File: src/rtl/pio_host_seq_if.sv
// Stream, config-ROM and pio-facing signal bundle for pio_host_seq.
// slave = sequencer side, master = SoC / ROM / pio side.
interface pio_host_seq_if #(
  parameter int CFG_AW = 6
);
  logic              start;
  logic [CFG_AW-1:0] cfg_len;
  logic [CFG_AW-1:0] cfg_addr;
  logic [42:0]       cfg_data;
  logic              busy;
  logic              running;
  logic              tx_valid;
  logic              tx_ready;
  logic [1:0]        tx_sm;
  logic [31:0]       tx_data;
  logic              rx_valid;
  logic              rx_ready;
  logic [1:0]        rx_sm;
  logic [31:0]       rx_data;
  logic [3:0]        action;
  logic [4:0]        index;
  logic [1:0]        mindex;
  logic [31:0]       din;
  logic [31:0]       dout;
  logic [3:0]        tx_full;
  logic [3:0]        rx_empty;

  modport slave (
    input  start, cfg_len, cfg_data,
    input  tx_valid, tx_sm, tx_data,
    input  rx_ready, dout, tx_full, rx_empty,
    output cfg_addr, busy, running, tx_ready,
    output rx_valid, rx_sm, rx_data,
    output action, index, mindex, din
  );

  modport master (
    output start, cfg_len, cfg_data,
    output tx_valid, tx_sm, tx_data,
    output rx_ready, dout, tx_full, rx_empty,
    input  cfg_addr, busy, running, tx_ready,
    input  rx_valid, rx_sm, rx_data,
    input  action, index, mindex, din
  );
endinterface

File: src/rtl/pio_host_seq.sv
// pio host sequencer: replays a config ROM into pio, then arbitrates
// TX pushes and round-robin RX pulls, one pio action per cycle.
module pio_host_seq #(
  parameter int NUM_SM = 4,
  parameter int CFG_AW = 6,
  parameter int RX_LAT = 1
) (
  input  logic          clk,
  input  logic          reset_n,
  pio_host_seq_if.slave bus
);

  localparam logic [3:0] A_NONE = 4'd0;
  localparam logic [3:0] A_PULL = 4'd3;
  localparam logic [3:0] A_PUSH = 4'd4;

  typedef enum logic [1:0] {
    S_IDLE,
    S_LOAD,
    S_RUN
  } state_t;

  state_t r_state;
  state_t w_next;
  logic   w_load_go;

  logic [CFG_AW-1:0] r_addr;
  logic [CFG_AW-1:0] r_len;
  logic              r_fetch;
  logic              r_dv;
  logic              r_last;
  logic              r_busy;

  logic [3:0]  r_action;
  logic [4:0]  r_index;
  logic [1:0]  r_mindex;
  logic [31:0] r_din;

  logic        r_rx_valid;
  logic [1:0]  r_rx_sm;
  logic [31:0] r_rx_data;
  logic [RX_LAT:0] r_pipe;
  logic [1:0]  r_pull_sm;
  logic [1:0]  r_rr;
  logic        r_tx_pri;

  logic       w_run;
  logic       w_tx_inrange;
  logic       w_tx_block;
  logic       w_tx_elig;
  logic       w_tx_drop;
  logic       w_rx_any;
  logic [1:0] w_rx_sm;
  logic [1:0] w_rr_nxt;
  logic       w_rx_elig;
  logic       w_grant_tx;
  logic       w_grant_rx;
  logic       w_cfg_issue;
  logic [3:0] w_cfg_act;

  always_ff @(posedge clk) begin
    if (!reset_n) r_state <= S_IDLE;
    else          r_state <= w_next;
  end

  always_comb begin
    w_next    = r_state;
    w_load_go = 1'b0;
    unique case (r_state)
      S_IDLE, S_RUN: begin
        if (bus.start) begin
          if (bus.cfg_len == '0) begin
            w_next = S_RUN;
          end else begin
            w_next    = S_LOAD;
            w_load_go = 1'b1;
          end
        end
      end
      S_LOAD: begin
        if (r_last) w_next = S_RUN;
      end
      default: w_next = S_IDLE;
    endcase
  end

  assign w_run = (r_state == S_RUN);

  // a PUSH currently on the bus has not yet reached pio's full flag
  assign w_tx_inrange = (int'(bus.tx_sm) < NUM_SM);
  assign w_tx_block   = (r_action == A_PUSH) &&
                        (r_mindex == bus.tx_sm);
  assign w_tx_elig    = w_run && bus.tx_valid &&
                        w_tx_inrange &&
                        !bus.tx_full[bus.tx_sm] &&
                        !w_tx_block;
  assign w_tx_drop    = w_run && bus.tx_valid &&
                        !w_tx_inrange;

  always_comb begin
    logic [2:0] sum;
    sum      = '0;
    w_rx_any = 1'b0;
    w_rx_sm  = r_rr;
    for (int i = NUM_SM - 1; i >= 0; i--) begin
      sum = {1'b0, r_rr} + 3'(i);
      if (sum >= 3'(NUM_SM)) sum = sum - 3'(NUM_SM);
      if (!bus.rx_empty[sum[1:0]]) begin
        w_rx_any = 1'b1;
        w_rx_sm  = sum[1:0];
      end
    end
  end

  always_comb begin
    logic [2:0] inc;
    inc      = {1'b0, w_rx_sm} + 3'd1;
    w_rr_nxt = inc[1:0];
    if (inc >= 3'(NUM_SM)) w_rr_nxt = 2'd0;
  end

  assign w_rx_elig  = w_run && !r_rx_valid &&
                      !(|r_pipe) && w_rx_any;
  assign w_grant_tx = w_tx_elig &&
                      (!w_rx_elig || r_tx_pri);
  assign w_grant_rx = w_rx_elig && !w_grant_tx;

  assign w_cfg_issue = (r_state == S_LOAD) && r_dv;

  always_comb begin
    w_cfg_act = bus.cfg_data[42:39];
    if (w_cfg_act == A_PUSH || w_cfg_act == A_PULL)
      w_cfg_act = A_NONE;
  end

  always_ff @(posedge clk) begin
    if (!reset_n) begin
      r_addr     <= '0;
      r_len      <= '0;
      r_fetch    <= 1'b0;
      r_dv       <= 1'b0;
      r_last     <= 1'b0;
      r_busy     <= 1'b0;
      r_action   <= A_NONE;
      r_index    <= '0;
      r_mindex   <= '0;
      r_din      <= '0;
      r_rx_valid <= 1'b0;
      r_rx_sm    <= '0;
      r_rx_data  <= '0;
      r_pipe     <= '0;
      r_pull_sm  <= '0;
      r_rr       <= '0;
      r_tx_pri   <= 1'b1;
    end else begin
      r_action <= A_NONE;
      r_busy   <= w_cfg_issue;
      r_pipe   <= {r_pipe[RX_LAT-1:0], w_grant_rx};

      if (r_pipe[RX_LAT]) begin
        r_rx_valid <= 1'b1;
        r_rx_data  <= bus.dout;
        r_rx_sm    <= r_pull_sm;
      end else if (r_rx_valid && bus.rx_ready) begin
        r_rx_valid <= 1'b0;
      end

      // ROM address leads the issued entry by its read latency
      if (w_load_go) begin
        r_addr  <= '0;
        r_len   <= bus.cfg_len;
        r_fetch <= 1'b1;
        r_dv    <= 1'b0;
        r_last  <= 1'b0;
      end else if (r_state == S_LOAD) begin
        r_dv   <= r_fetch;
        r_last <= r_dv && !r_fetch;
        if (r_fetch) begin
          if (r_addr == r_len - 1'b1) r_fetch <= 1'b0;
          else                        r_addr  <= r_addr + 1'b1;
        end
      end else begin
        r_dv   <= 1'b0;
        r_last <= 1'b0;
      end

      unique case (1'b1)
        w_cfg_issue: begin
          r_action <= w_cfg_act;
          r_mindex <= bus.cfg_data[38:37];
          r_index  <= bus.cfg_data[36:32];
          r_din    <= bus.cfg_data[31:0];
        end
        w_grant_tx: begin
          r_action <= A_PUSH;
          r_mindex <= bus.tx_sm;
          r_index  <= '0;
          r_din    <= bus.tx_data;
        end
        w_grant_rx: begin
          r_action  <= A_PULL;
          r_mindex  <= w_rx_sm;
          r_index   <= '0;
          r_din     <= '0;
          r_pull_sm <= w_rx_sm;
          r_rr      <= w_rr_nxt;
        end
        default: ;
      endcase

      if (!w_run || bus.start) r_tx_pri <= 1'b1;
      else if (w_grant_tx)     r_tx_pri <= 1'b0;
      else if (w_grant_rx)     r_tx_pri <= 1'b1;
    end
  end

  assign bus.cfg_addr = r_addr;
  assign bus.busy     = r_busy;
  assign bus.running  = w_run;
  assign bus.tx_ready = w_grant_tx || w_tx_drop;
  assign bus.rx_valid = r_rx_valid;
  assign bus.rx_sm    = r_rx_sm;
  assign bus.rx_data  = r_rx_data;
  assign bus.action   = r_action;
  assign bus.index    = r_index;
  assign bus.mindex   = r_mindex;
  assign bus.din      = r_din;

endmodule

File: src/flat_wrapper.sv
// flat-port wrapper written by rule: the top's interface ports become plain ports
module pio_host_seq_flat 
#(
  parameter int NUM_SM = 4,
  parameter int CFG_AW = 6,
  parameter int RX_LAT = 1
)
  (clk, reset_n, bus_start, bus_cfg_len, bus_cfg_data, bus_tx_valid, bus_tx_sm, bus_tx_data, bus_rx_ready, bus_dout, bus_tx_full, bus_rx_empty, bus_cfg_addr, bus_busy, bus_running, bus_tx_ready, bus_rx_valid, bus_rx_sm, bus_rx_data, bus_action, bus_index, bus_mindex, bus_din);
  pio_host_seq_if #(.CFG_AW(CFG_AW)) bus_i ();
  input  logic clk;
  input  logic reset_n;
  input wire logic [$bits(bus_i.start)-1:0] bus_start;
  input wire logic [$bits(bus_i.cfg_len)-1:0] bus_cfg_len;
  input wire logic [$bits(bus_i.cfg_data)-1:0] bus_cfg_data;
  input wire logic [$bits(bus_i.tx_valid)-1:0] bus_tx_valid;
  input wire logic [$bits(bus_i.tx_sm)-1:0] bus_tx_sm;
  input wire logic [$bits(bus_i.tx_data)-1:0] bus_tx_data;
  input wire logic [$bits(bus_i.rx_ready)-1:0] bus_rx_ready;
  input wire logic [$bits(bus_i.dout)-1:0] bus_dout;
  input wire logic [$bits(bus_i.tx_full)-1:0] bus_tx_full;
  input wire logic [$bits(bus_i.rx_empty)-1:0] bus_rx_empty;
  output wire logic [$bits(bus_i.cfg_addr)-1:0] bus_cfg_addr;
  output wire logic [$bits(bus_i.busy)-1:0] bus_busy;
  output wire logic [$bits(bus_i.running)-1:0] bus_running;
  output wire logic [$bits(bus_i.tx_ready)-1:0] bus_tx_ready;
  output wire logic [$bits(bus_i.rx_valid)-1:0] bus_rx_valid;
  output wire logic [$bits(bus_i.rx_sm)-1:0] bus_rx_sm;
  output wire logic [$bits(bus_i.rx_data)-1:0] bus_rx_data;
  output wire logic [$bits(bus_i.action)-1:0] bus_action;
  output wire logic [$bits(bus_i.index)-1:0] bus_index;
  output wire logic [$bits(bus_i.mindex)-1:0] bus_mindex;
  output wire logic [$bits(bus_i.din)-1:0] bus_din;
  assign bus_i.start = bus_start;
  assign bus_i.cfg_len = bus_cfg_len;
  assign bus_i.cfg_data = bus_cfg_data;
  assign bus_i.tx_valid = bus_tx_valid;
  assign bus_i.tx_sm = bus_tx_sm;
  assign bus_i.tx_data = bus_tx_data;
  assign bus_i.rx_ready = bus_rx_ready;
  assign bus_i.dout = bus_dout;
  assign bus_i.tx_full = bus_tx_full;
  assign bus_i.rx_empty = bus_rx_empty;
  assign bus_cfg_addr = bus_i.cfg_addr;
  assign bus_busy = bus_i.busy;
  assign bus_running = bus_i.running;
  assign bus_tx_ready = bus_i.tx_ready;
  assign bus_rx_valid = bus_i.rx_valid;
  assign bus_rx_sm = bus_i.rx_sm;
  assign bus_rx_data = bus_i.rx_data;
  assign bus_action = bus_i.action;
  assign bus_index = bus_i.index;
  assign bus_mindex = bus_i.mindex;
  assign bus_din = bus_i.din;
  pio_host_seq #(.NUM_SM(NUM_SM), .CFG_AW(CFG_AW), .RX_LAT(RX_LAT)) u_core (.clk(clk), .reset_n(reset_n), .bus(bus_i));
endmodule
File: config.mk
export PLATFORM = asap7
export DESIGN_NAME = pio_host_seq_flat
export DESIGN_NICKNAME = d
export VERILOG_FILES = /design/src/rtl/pio_host_seq_if.sv /design/src/rtl/pio_host_seq.sv /design/src/flat_wrapper.sv
export SDC_FILE = /design/constraint.sdc
export NUM_CORES = 1
export LEC_CHECK = 0
export ABC_AREA = 1
export BUFFER_PORTS_ARGS = -buffer_cell BUFx2_ASAP7_75t_R
export CORE_ASPECT_RATIO = 1.25
export CORE_UTILIZATION = 47
export CORNER = WC
export CTS_CLUSTER_SIZE = 16
export DETAILED_ROUTE_END_ITERATION = 7
export PLACE_DENSITY = 0.85
export SYNTH_ARGS = -nofsm -noshare
export SYNTH_HDL_FRONTEND = slang
export SYNTH_SLANG_ARGS = --single-unit
File: constraint.sdc
# times in ps, capacitances in fF
create_clock -name clk -period 500 [get_ports clk]
set_clock_uncertainty 10 [all_clocks]
set_input_delay 50 -clock clk [delete_from_list [all_inputs] [get_ports clk]]
set_output_delay 50 -clock clk [all_outputs]
set_load 2 [all_outputs]
Word-level counts from Yosys, hierarchy flattened
Index checks and enable logic that the tools add are counted.

$add $sub $neg: 10. Order comparisons: 10. Eq/ne operators: 9. Multiplexer cells: 43. Bitwise operators: 3. Reductions and logical operators: 38.

Operator list (number): $pmux W32 S3 (1); $mux W2 (12); $mux W1 (20); $lt A2 B3 Y1 const B (5); $ge A3 B3 Y1 const B (4); $logic_and A1 B1 Y1 (12); $pmux W4 S3 (1); $bmux W1 S2 (5); $pmux W5 S2 (1); $reduce_or A2 Y1 (5); $eq A4 B3 Y1 const B (2); $logic_not A1 Y1 (8); $reduce_bool A2 Y1 (4); $sub A2 B1 Y2 const B (4); $add A2 B1 Y3 const B (2); $add A2 B2 Y3 const B (2); $add A6 B1 Y6 const B (1); $eq A6 B6 Y1 (1); $logic_not A6 Y1 (1); $pmux W2 S3 (1); $sub A6 B1 Y6 const B (1); $eq A4 B2 Y1 const B (1); $mux W4 (1); $pmux W2 S2 (1); 13 further kinds (17).

Flip-flop bits (word level): 103. Input port bits: 128. Output and inout port bits: 87.

Logic depth before layout (Yosys ltp)
Gate-level depths: netlist of the first run.

Depth in word-level cells: 17. Gate-level depth with buffers: 12.

Least setup slack after synthesis of the first run
Ideal clock, no wire load.

Kind: flip-flop to flip-flop. Start point: reg u_core.r_rr[0]. End point: reg u_core.r_pull_sm[1]. Setup time: 29.9 ps. Arrival: 469.3 ps. Data required time: 460.1 ps. Slack: -9.1 ps. Cell stages (with the launch flop): 11. Path through: DFFHQNx1 BUFx6f XNOR2x2 OAI21x1 OAI21x1 NOR2x1 AOI21x1 OAI21x1 INVx4 NAND2x1 AOI21x1.

Word-level cells in the longest chain between the ends: 15.

RTL lines: from (decl) (line pio_host_seq.sv:44) `logic [1:0] r_rr;`; from (signal assigned) (line pio_host_seq.sv:206) `r_rr <= w_rr_nxt;`; $add A2 B2 Y3 (line pio_host_seq.sv:106) `sum = {1'b0, r_rr} + 3'(i);`; $ge A3 B3 Y1 / $sub A2 B1 Y2 (equally long branches) (line pio_host_seq.sv:107) `if (sum >= 3'(NUM_SM)) sum = sum - 3'(NUM_SM);`; $mux W2 (line pio_host_seq.sv:107); $bmux W1 S2 (line pio_host_seq.sv:108) `if (!bus.rx_empty[sum[1:0]]) begin`; $mux W1 (implied by the code) (line pio_host_seq.sv:108); $mux W1 (4 in series) (line pio_host_seq.sv:108); $logic_and A1 B1 Y1 (line pio_host_seq.sv:123) `!(|r_pipe) && w_rx_any;`; $logic_not A1 Y1 (line pio_host_seq.sv:125) `(!w_rx_elig || r_tx_pri);`; $logic_or A1 B1 Y1 (line pio_host_seq.sv:125); $logic_and A1 B1 Y1 (line pio_host_seq.sv:124) `assign w_grant_tx = w_tx_elig &&`; $logic_not A1 Y1 (line pio_host_seq.sv:126) `assign w_grant_rx = w_rx_elig && !w_grant_tx;`; $logic_and A1 B1 Y1 (line pio_host_seq.sv:126); to (signal assigned) (line pio_host_seq.sv:205) `r_pull_sm <= w_rx_sm;`; to (decl) (line pio_host_seq.sv:43) `logic [1:0] r_pull_sm;`.

Parallel ways exist; a longest one is shown, timed or not. The select of a mux whose other input is x is not followed. A chain may end at the register's enable or synchronous reset.

Worst setup path after layout of the first run
Start point: reg u_core.r_rr[0]. End point: out bus_tx_ready.

Word-level cells in the longest chain between the ends: 13.

RTL lines: $add A2 B2 Y3 (line pio_host_seq.sv:106); $ge A3 B3 Y1 / $sub A2 B1 Y2 (equally long branches) (line pio_host_seq.sv:107); $mux W2 (line pio_host_seq.sv:107); $bmux W1 S2 (line pio_host_seq.sv:108); $mux W1 (implied by the code) (line pio_host_seq.sv:108); $mux W1 (3 in series) (line pio_host_seq.sv:108); $mux W1 * (line pio_host_seq.sv:108); $logic_and A1 B1 Y1 * (line pio_host_seq.sv:123); $logic_not A1 Y1 * (line pio_host_seq.sv:125); $logic_or A1 B1 Y1 * (line pio_host_seq.sv:125); $logic_and A1 B1 Y1 * (line pio_host_seq.sv:124); to (decl) (line flat_wrapper.sv:25) `output wire logic [$bits(bus_i.tx_ready)-1:0] bus_tx_ready;`.

Mark *: on every way between the ends. The rest lies on a longest branch, timed or not. The select of a mux whose other input is x is not followed.

==> summary.md, run 1 <==
| Metric | Value |
|---|---|
| Most common cell after layout, fill and taps aside | BUFx2 |
| Grt ovf | 0 |
| Worst-path fanout max | 5 |
| Starting Density | 47.6% |
| Num rows | 54 |
| CTS Sinks | 103 |
| Crit. End Element | output port |
| Failing checks | negative setup slack |
| Max VDD drop | ~1.7 mV |
| Routed WL | 2160 µm |
| R2r worst-path depth | 12 |
| Cells after Synth | 670 |
| Crit path from | u_core.r_rr[0] |
| Largest net degree at the start of global routing | 60 |
| IO buf count | 214 |
| Setup TNS | -250 ps |
| Number of global-route vias before repair | 7600 |
| Power Dens Cells | 3810 nW/µm² |
| Area leader, netlist | DFFHQNx1 |
| Worst Path Arrival | between 400 and 500 ps |
| Final worst slack | -23.7 ps |
| GR peak layer | M3 |
| Grt M3 use | roughly a quarter |
| Reg-to-Reg End | u_core.bus.din[1] |
| Clk slew on worst S/H paths | 49 ps |
| Actual slew at the worst max-slew pin | 259 ps |
| Ports | 215 |
| DR DRC count | 0 |
| Post-synth top area share | 36.9% |
| Vias per inst | 6.09 |
| Final Hold Vio Count | 0 |
| Crit path required time | 440 ps |
| Clock Latency Late Sink | 99 ps |
| Clk root buf | BUFx4 |
| CP peak stage delay | 94 ps |
| Pre-CTS setup slack | -2.58 ps |
| Final setup viols | 37 |
| Routed vias | 7415 |
| CP top delay family | flip-flops |
| H-tree depth | 3 |
| Area taken by multi-input logic gates | 43.5 µm² |
| Crit path capture | bus_tx_ready |
| Syn_nets | between 700 and 800 |
| Pre-antenna DRT Iters | 4 |
| Seq/Total Area, Yosys | 36.9% |
| Die Area | 230 µm² |
| Post-Route Utilization | 70.0% |
| #FFs+latches synth | roughly 100 |
| Final nets | 1232 |
| Routing usage on M4 | 5.56% |
| Diodes inserted | 0 |
| First-pass GRT wire length | 3500 µm |
| Slew Viols, Final | 0 |
| Chip height | 16.7 µm |
| TritonCTS Buffers | 9 |
| Crit. path cell count | 9 |
| Worst Hold Path Cells | 5 |
| DRT iter0 DRCs | around 110 |
| Hold_ws | 3.46 ps |
| Yosys warnings | 1 |
| Area contributors post-synth | DFFHQNx1 (37%), OAI21x1 (13%), OA21x2 (9.5%), AOI21x1 (8.6%), NAND2x1 (6.9%) |
| DP HPWL | 1440 µm |
| Crit path max-delay cell type | DFFHQNx1 |
| Critical Path, Cell by Cell | BUFx6f > XNOR2x2 > NOR2x1 > NOR2x1 > NAND2x1 > OAI21x1 > OAI21x1 > INVx3 > BUFx6f |
| R2r startpoint | u_core.r_rr[0] |
| Worst R2R Setup Slack | -14 ps |
| Clock Tree Buf Depth | 2 |
| Hold Path Class | input port to register |
| FMAX | about 1.9 GHz |
| CP startpoint kind | register |
| Crit Path Category | register to output port |
| Final ANT Viol Nets | 0 |
| Post-synth cell types | 25 |
| M2 WL | 693 µm |
| M4 routed WL | 266 µm |
| GPL Wtd Cong | between 0.5 and 0.6 |
| Ys async rst share | 0% |
| Mapped Area | 81.3 µm² |
| Final worst-path cycle share | 105% |
| Overall routing resource usage | between 10% and 20% |
| Minimum clock period | 524 ps |
| # fillers | 791 |
| Seq. cell area | 30.0 µm² |
| RSZ-0062 raised after global routing | true |
| M3 routed WL | ~1100 µm |
| GR Util M2 | 22.0% |
| Die Width | ~14 µm |
| Worst path bufs/invs | 3 |
| Lkg Pwr | 1650 nW |
| TritonCTS clock tree | done |
| Syn-to-layout area delta | 47.1% |
| Most frequent cells in the layout | BUFx2 (431), INVx1 (118), DFFHQNx1 (102) |
| Status | complete, but fails checks |
| Share of post-route cells with drive strength above 1 | 53.7% |
| Slew HR | 19.0% |
| Syn_area_per_cell | 0.121 µm² |
| Core area | 171 µm² |
| Primary FF master, synth | DFFHQNx1 |
| Wire per inst | 1.78 µm |
| Max-Cap Viols | 0 |
[repair_timing]
item | 4_1_cts | 5_1_grt
gates cloned | 2 | 1
setup endpoints to repair | 35 | 48
pin swaps | 12 | 14
setup buffers | 14 | 6
hold buffers | 188 | 0
hold endpoints to repair | 81 | 0
gates resized for setup | 22 | 19
[tightest hold or removal path: stages]
cell and delay, ps:
BUFx2 23, INVx1 12, AOI211x1 23, NOR2x1 18, AOI21x1 14
[worst min path at each step]
stage	start	endpoint
floorplan	bus_cfg_data[42]	u_core.bus.action[3]
global placement	u_core.r_pipe[0]	u_core.r_pipe[1]
detailed placement	u_core.r_pipe[0]	u_core.r_pipe[1]
CTS	bus_cfg_data[37]	u_core.bus.mindex[0]
global route	bus_cfg_data[37]	u_core.bus.mindex[0]
finish	bus_cfg_data[37]	u_core.bus.mindex[0]
[kinds of logic (layout without fill, tap and decap cells)]
group,count (synthesis),after routing,synth area share [%]
AOI/OAI and AO/OA,249,249,34.0
buffers and inverters,164,603,10.6
and+or+nand+nor,141,141,15.9
DFF,103,103,36.9
xor gates and xnor gates,13,13,2.56
[flip-flops by register name, summed over array words and instances, names as in the netlist, 4 cells and up]
name	flops
u_core.bus.index	5
u_core.bus.action	4
u_core.bus.cfg_addr	6
u_core.r_len	6
u_core.bus.din	32
u_core.bus.rx_data	32
[cell type report]
type	instances	share of cell area (%)
Multi-Input combinational cell	403	36.4
Timing Repair Buffer	460	29.4
Sequential cell	103	25.1
Inverter	127	4.84
Tap cell	108	2.63
Clock buffer	11	1.19
Clock inverter	5	0.390
[power breakdown]
part	total [mW]	switching, mW	internal, mW
registers	0.207	0.00351	0.204
clock network	0.116	0.0682	0.0475
logic	0.132	0.0649	0.0658
[per-stage QoR]
| step | instance area (µm²) | power (mW) | std cells |
|---|---|---|---|
| 6_report | 120 | 0.455 | 1217 |
| 5_1_grt | 120 | 0.468 | 1217 |
| 4_1_cts | 118 | 0.450 | 1210 |
| 3_5_place_dp | 100 | 0.319 | 990 |
| 3_3_place_gp | 100 | 0.317 | 990 |
| 2_1_floorplan | 81.4 | 0.287 | 670 |
[metal layers]
layer | share of wire, % | vias up
M7 | 0 | -
M6 | 0 | 0
M5 | 5.2 | 0
M4 | 12 | 133
M3 | 50 | 518
M2 | 32 | 3767
M1 | - | 2997
[synthesized netlist by cell type (3+ instances only)]
cell,number
AND3x1,10
NAND2x1,64
OAI21x1,94
AO21x1,14
DFFHQNx1,103
NAND3x1,7
BUFx3,7
INVx1,120
XOR2x2,11
INVx2,6
OR3x1,5
OA211x2,3
OA21x2,76
AOI21x1,60
BUFx2,28
NOR2x1,45
AND2x2,6
(Power assumes the default switching activity.)
==> inputs of run 2 (changes only) <==
--- a/config.mk
+++ b/config.mk
@@ -13,6 +13,7 @@
 export CTS_CLUSTER_SIZE = 16
 export DETAILED_ROUTE_END_ITERATION = 7
 export PLACE_DENSITY = 0.85
+export SKIP_CTS_REPAIR_TIMING = 1
 export SYNTH_ARGS = -nofsm -noshare
 export SYNTH_HDL_FRONTEND = slang
 export SYNTH_SLANG_ARGS = --single-unit
==> summary.md, run 2 (synthesis results as in run 1) <==
| Metric | Value |
|---|---|
| IO buf count | 214 (unchanged) |
| Clk root buf | BUFx4 (unchanged) |
| Status | complete, but fails checks (unchanged) |
| Wire per inst | 1.84 µm (was 1.78 µm) |
| Most common cell after layout, fill and taps aside | BUFx2 (unchanged) |
| Lkg Pwr | 1670 nW (was 1650 nW) |
| Crit path max-delay cell type | DFFHQNx1 (unchanged) |
| DRT iter0 DRCs | 78 (was 107) |
| Max VDD drop | 1.72 mV (was 1.69 mV) |
| Chip height | 16.7 µm (unchanged) |
| Crit Path Category | register to output port (unchanged) |
| TritonCTS Buffers | 9 (unchanged) |
| Ports | 215 (unchanged) |
| Share of post-route cells with drive strength above 1 | 54.1% (was 53.7%) |
| Routing usage on M4 | 5.41% (was 5.56%) |
| First-pass GRT wire length | 2910 µm (was 3500 µm) |
| Cells after DPL | 990 (unchanged) |
| Vias per inst | 6.08 (was 6.09) |
| Die Width | 13.8 µm (unchanged) |
| GR peak layer | M2 (was M3) |
| Critical Path, Cell by Cell | BUFx6f > XNOR2x2 > NOR2x1 > NOR2x1 > NAND2x1 > OAI21x1 > OAI21x1 > INVx3 > BUFx6f (unchanged) |
| Setup TNS | -717 ps (was -250 ps) |
| # fillers | 788 (was 791) |
| Worst Path Arrival | 486 ps (was 464 ps) |
| Layout Cells excl Fill | 1227 (was 1217) |
| Failing checks | negative setup slack (unchanged) |
| Hold_ws | 3.66 ps (was 3.46 ps) |
| Worst-path fanout max | 5 (unchanged) |
| Final nets | 1242 (was 1232) |
| Clock Tree Buf Depth | 2 (unchanged) |
| Largest net degree at the start of global routing | 60 (unchanged) |
| CP peak stage delay | 94 ps (about the same) |
| Most frequent cells in the layout | BUFx2 (439), INVx1 (118), DFFHQNx1 (102) (was BUFx2 (431), INVx1 (118), DFFHQNx1 (102)) |
| Final Hold Vio Count | 0 (unchanged) |
| R2r worst-path depth | 14 (was 12) |
| Core area | 171 µm² (unchanged) |
| Starting Density | 47.6% (unchanged) |
| Grt M3 use | 18.9% (was 24.8%) |
| Die Area | 230 µm² (unchanged) |
| GPL Wtd Cong | 0.578 (unchanged) |
| DR DRC count | 0 (unchanged) |
| Clock Latency Late Sink | 99 ps (about the same) |
| TritonCTS clock tree | done (unchanged) |
| Diodes inserted | 0 (unchanged) |
| Grt ovf | 0 (unchanged) |
| Pre-antenna DRT Iters | 4 (unchanged) |
| Actual slew at the worst max-slew pin | 236 ps (was 259 ps) |
| Crit path required time | 440 ps (about the same) |
| Minimum clock period | 546 ps (was 524 ps) |
| RSZ-0062 raised after global routing | true (unchanged) |
| Clk slew on worst S/H paths | 49 ps (about the same) |
| Hold Path Class | input port to register (unchanged) |
| Syn-to-layout area delta | 47.9% (was 47.1%) |
| CP startpoint kind | register (unchanged) |
| Power Total | 0.457 mW (was 0.455 mW) |
| GR Util M2 | 19.6% (was 22.0%) |
| CTS Sinks | 103 (unchanged) |
| Slew HR | 26.3% (was 19.0%) |
| Crit. End Element | output port (unchanged) |
| Num rows | 54 (unchanged) |
| Final ANT Viol Nets | 0 (unchanged) |
| Slew Viols, Final | 0 (unchanged) |
| DP HPWL | 1440 µm (unchanged) |
| Routed WL | 2260 µm (was 2160 µm) |
| Routed vias | 7460 (was 7415) |
| Max-Cap Viols | 0 (unchanged) |
| H-tree depth | 3 (unchanged) |
| FMAX | 1.83 GHz (was 1.91 GHz) |
| Power Dens Cells | 3800 nW/µm² (was 3810 nW/µm²) |
| Final worst-path cycle share | 109% (was 105%) |
| Number of global-route vias before repair | 6276 (was 7600) |
| Worst Hold Path Cells | 5 (unchanged) |
| Overall routing resource usage | 9.65% (was 11.6%) |
| Final setup viols | 41 (was 37) |
| Final worst slack | -46.3 ps (was -23.7 ps) |
| Pre-CTS setup slack | -2.58 ps (unchanged) |
## run 2: cell types whose count changed in the layout (fill, tap and decap cells not counted), sizes merged
cell	previous run	this run
BUF	471	481
## run 2: area by class of cell
type | count | area [µm²] | area share, %
Sequential cell | 103 | 30.0 | 25.0
Clock inverter | 5 | 0.467 | 0.388
Inverter | 127 | 5.77 | 4.80
Multi-Input combinational cell | 403 | 43.3 | 36.0
Clock buffer | 11 | 1.43 | 1.19
Timing Repair Buffer | 470 | 36.1 | 30.0
Tap cell | 108 | 3.15 | 2.62
## run 2: critical path: cells and delay by family (launching register included)
family          cells  cell delay, ps
simple gates        3              77
compound gates      2              61
xor+xnor            1              62
buf+inv             3              91
flops               1              94
## run 2: through the flow
stage / area, µm² / util, %
floorplan: 81.4 / -
global placement: 100 / 58.8
detailed placement: 100 / 58.8
CTS: 102 / 59.9
global route: 120 / 70.4
finish: 120 / 70.4
## run 2: report_power, final
part	internal [mW]	switching, mW	total, mW
Clock	0.0475	0.0688	0.116
Combinational	0.0659	0.0655	0.133
Sequential	0.204	0.00365	0.208
## run 2: final timing paths
path	from	to	slack, ps
setup reg to reg	u_core.r_rr[0]	u_core.bus.din[5]	-27
setup / recovery	u_core.r_rr[0]	bus_tx_ready	-46
hold reg to reg	u_core.r_pipe[0]	u_core.r_pipe[1]	65
hold / removal	bus_cfg_data[37]	u_core.bus.mindex[0]	4
## run 2: routing by layer
layer | up-vias | wire length (µm)
M7 | - | 0
M6 | 0 | 0
M4 | 120 | 263
M5 | 0 | 106
M3 | 497 | 1170
M2 | 3824 | 719
M1 | 3019 | -
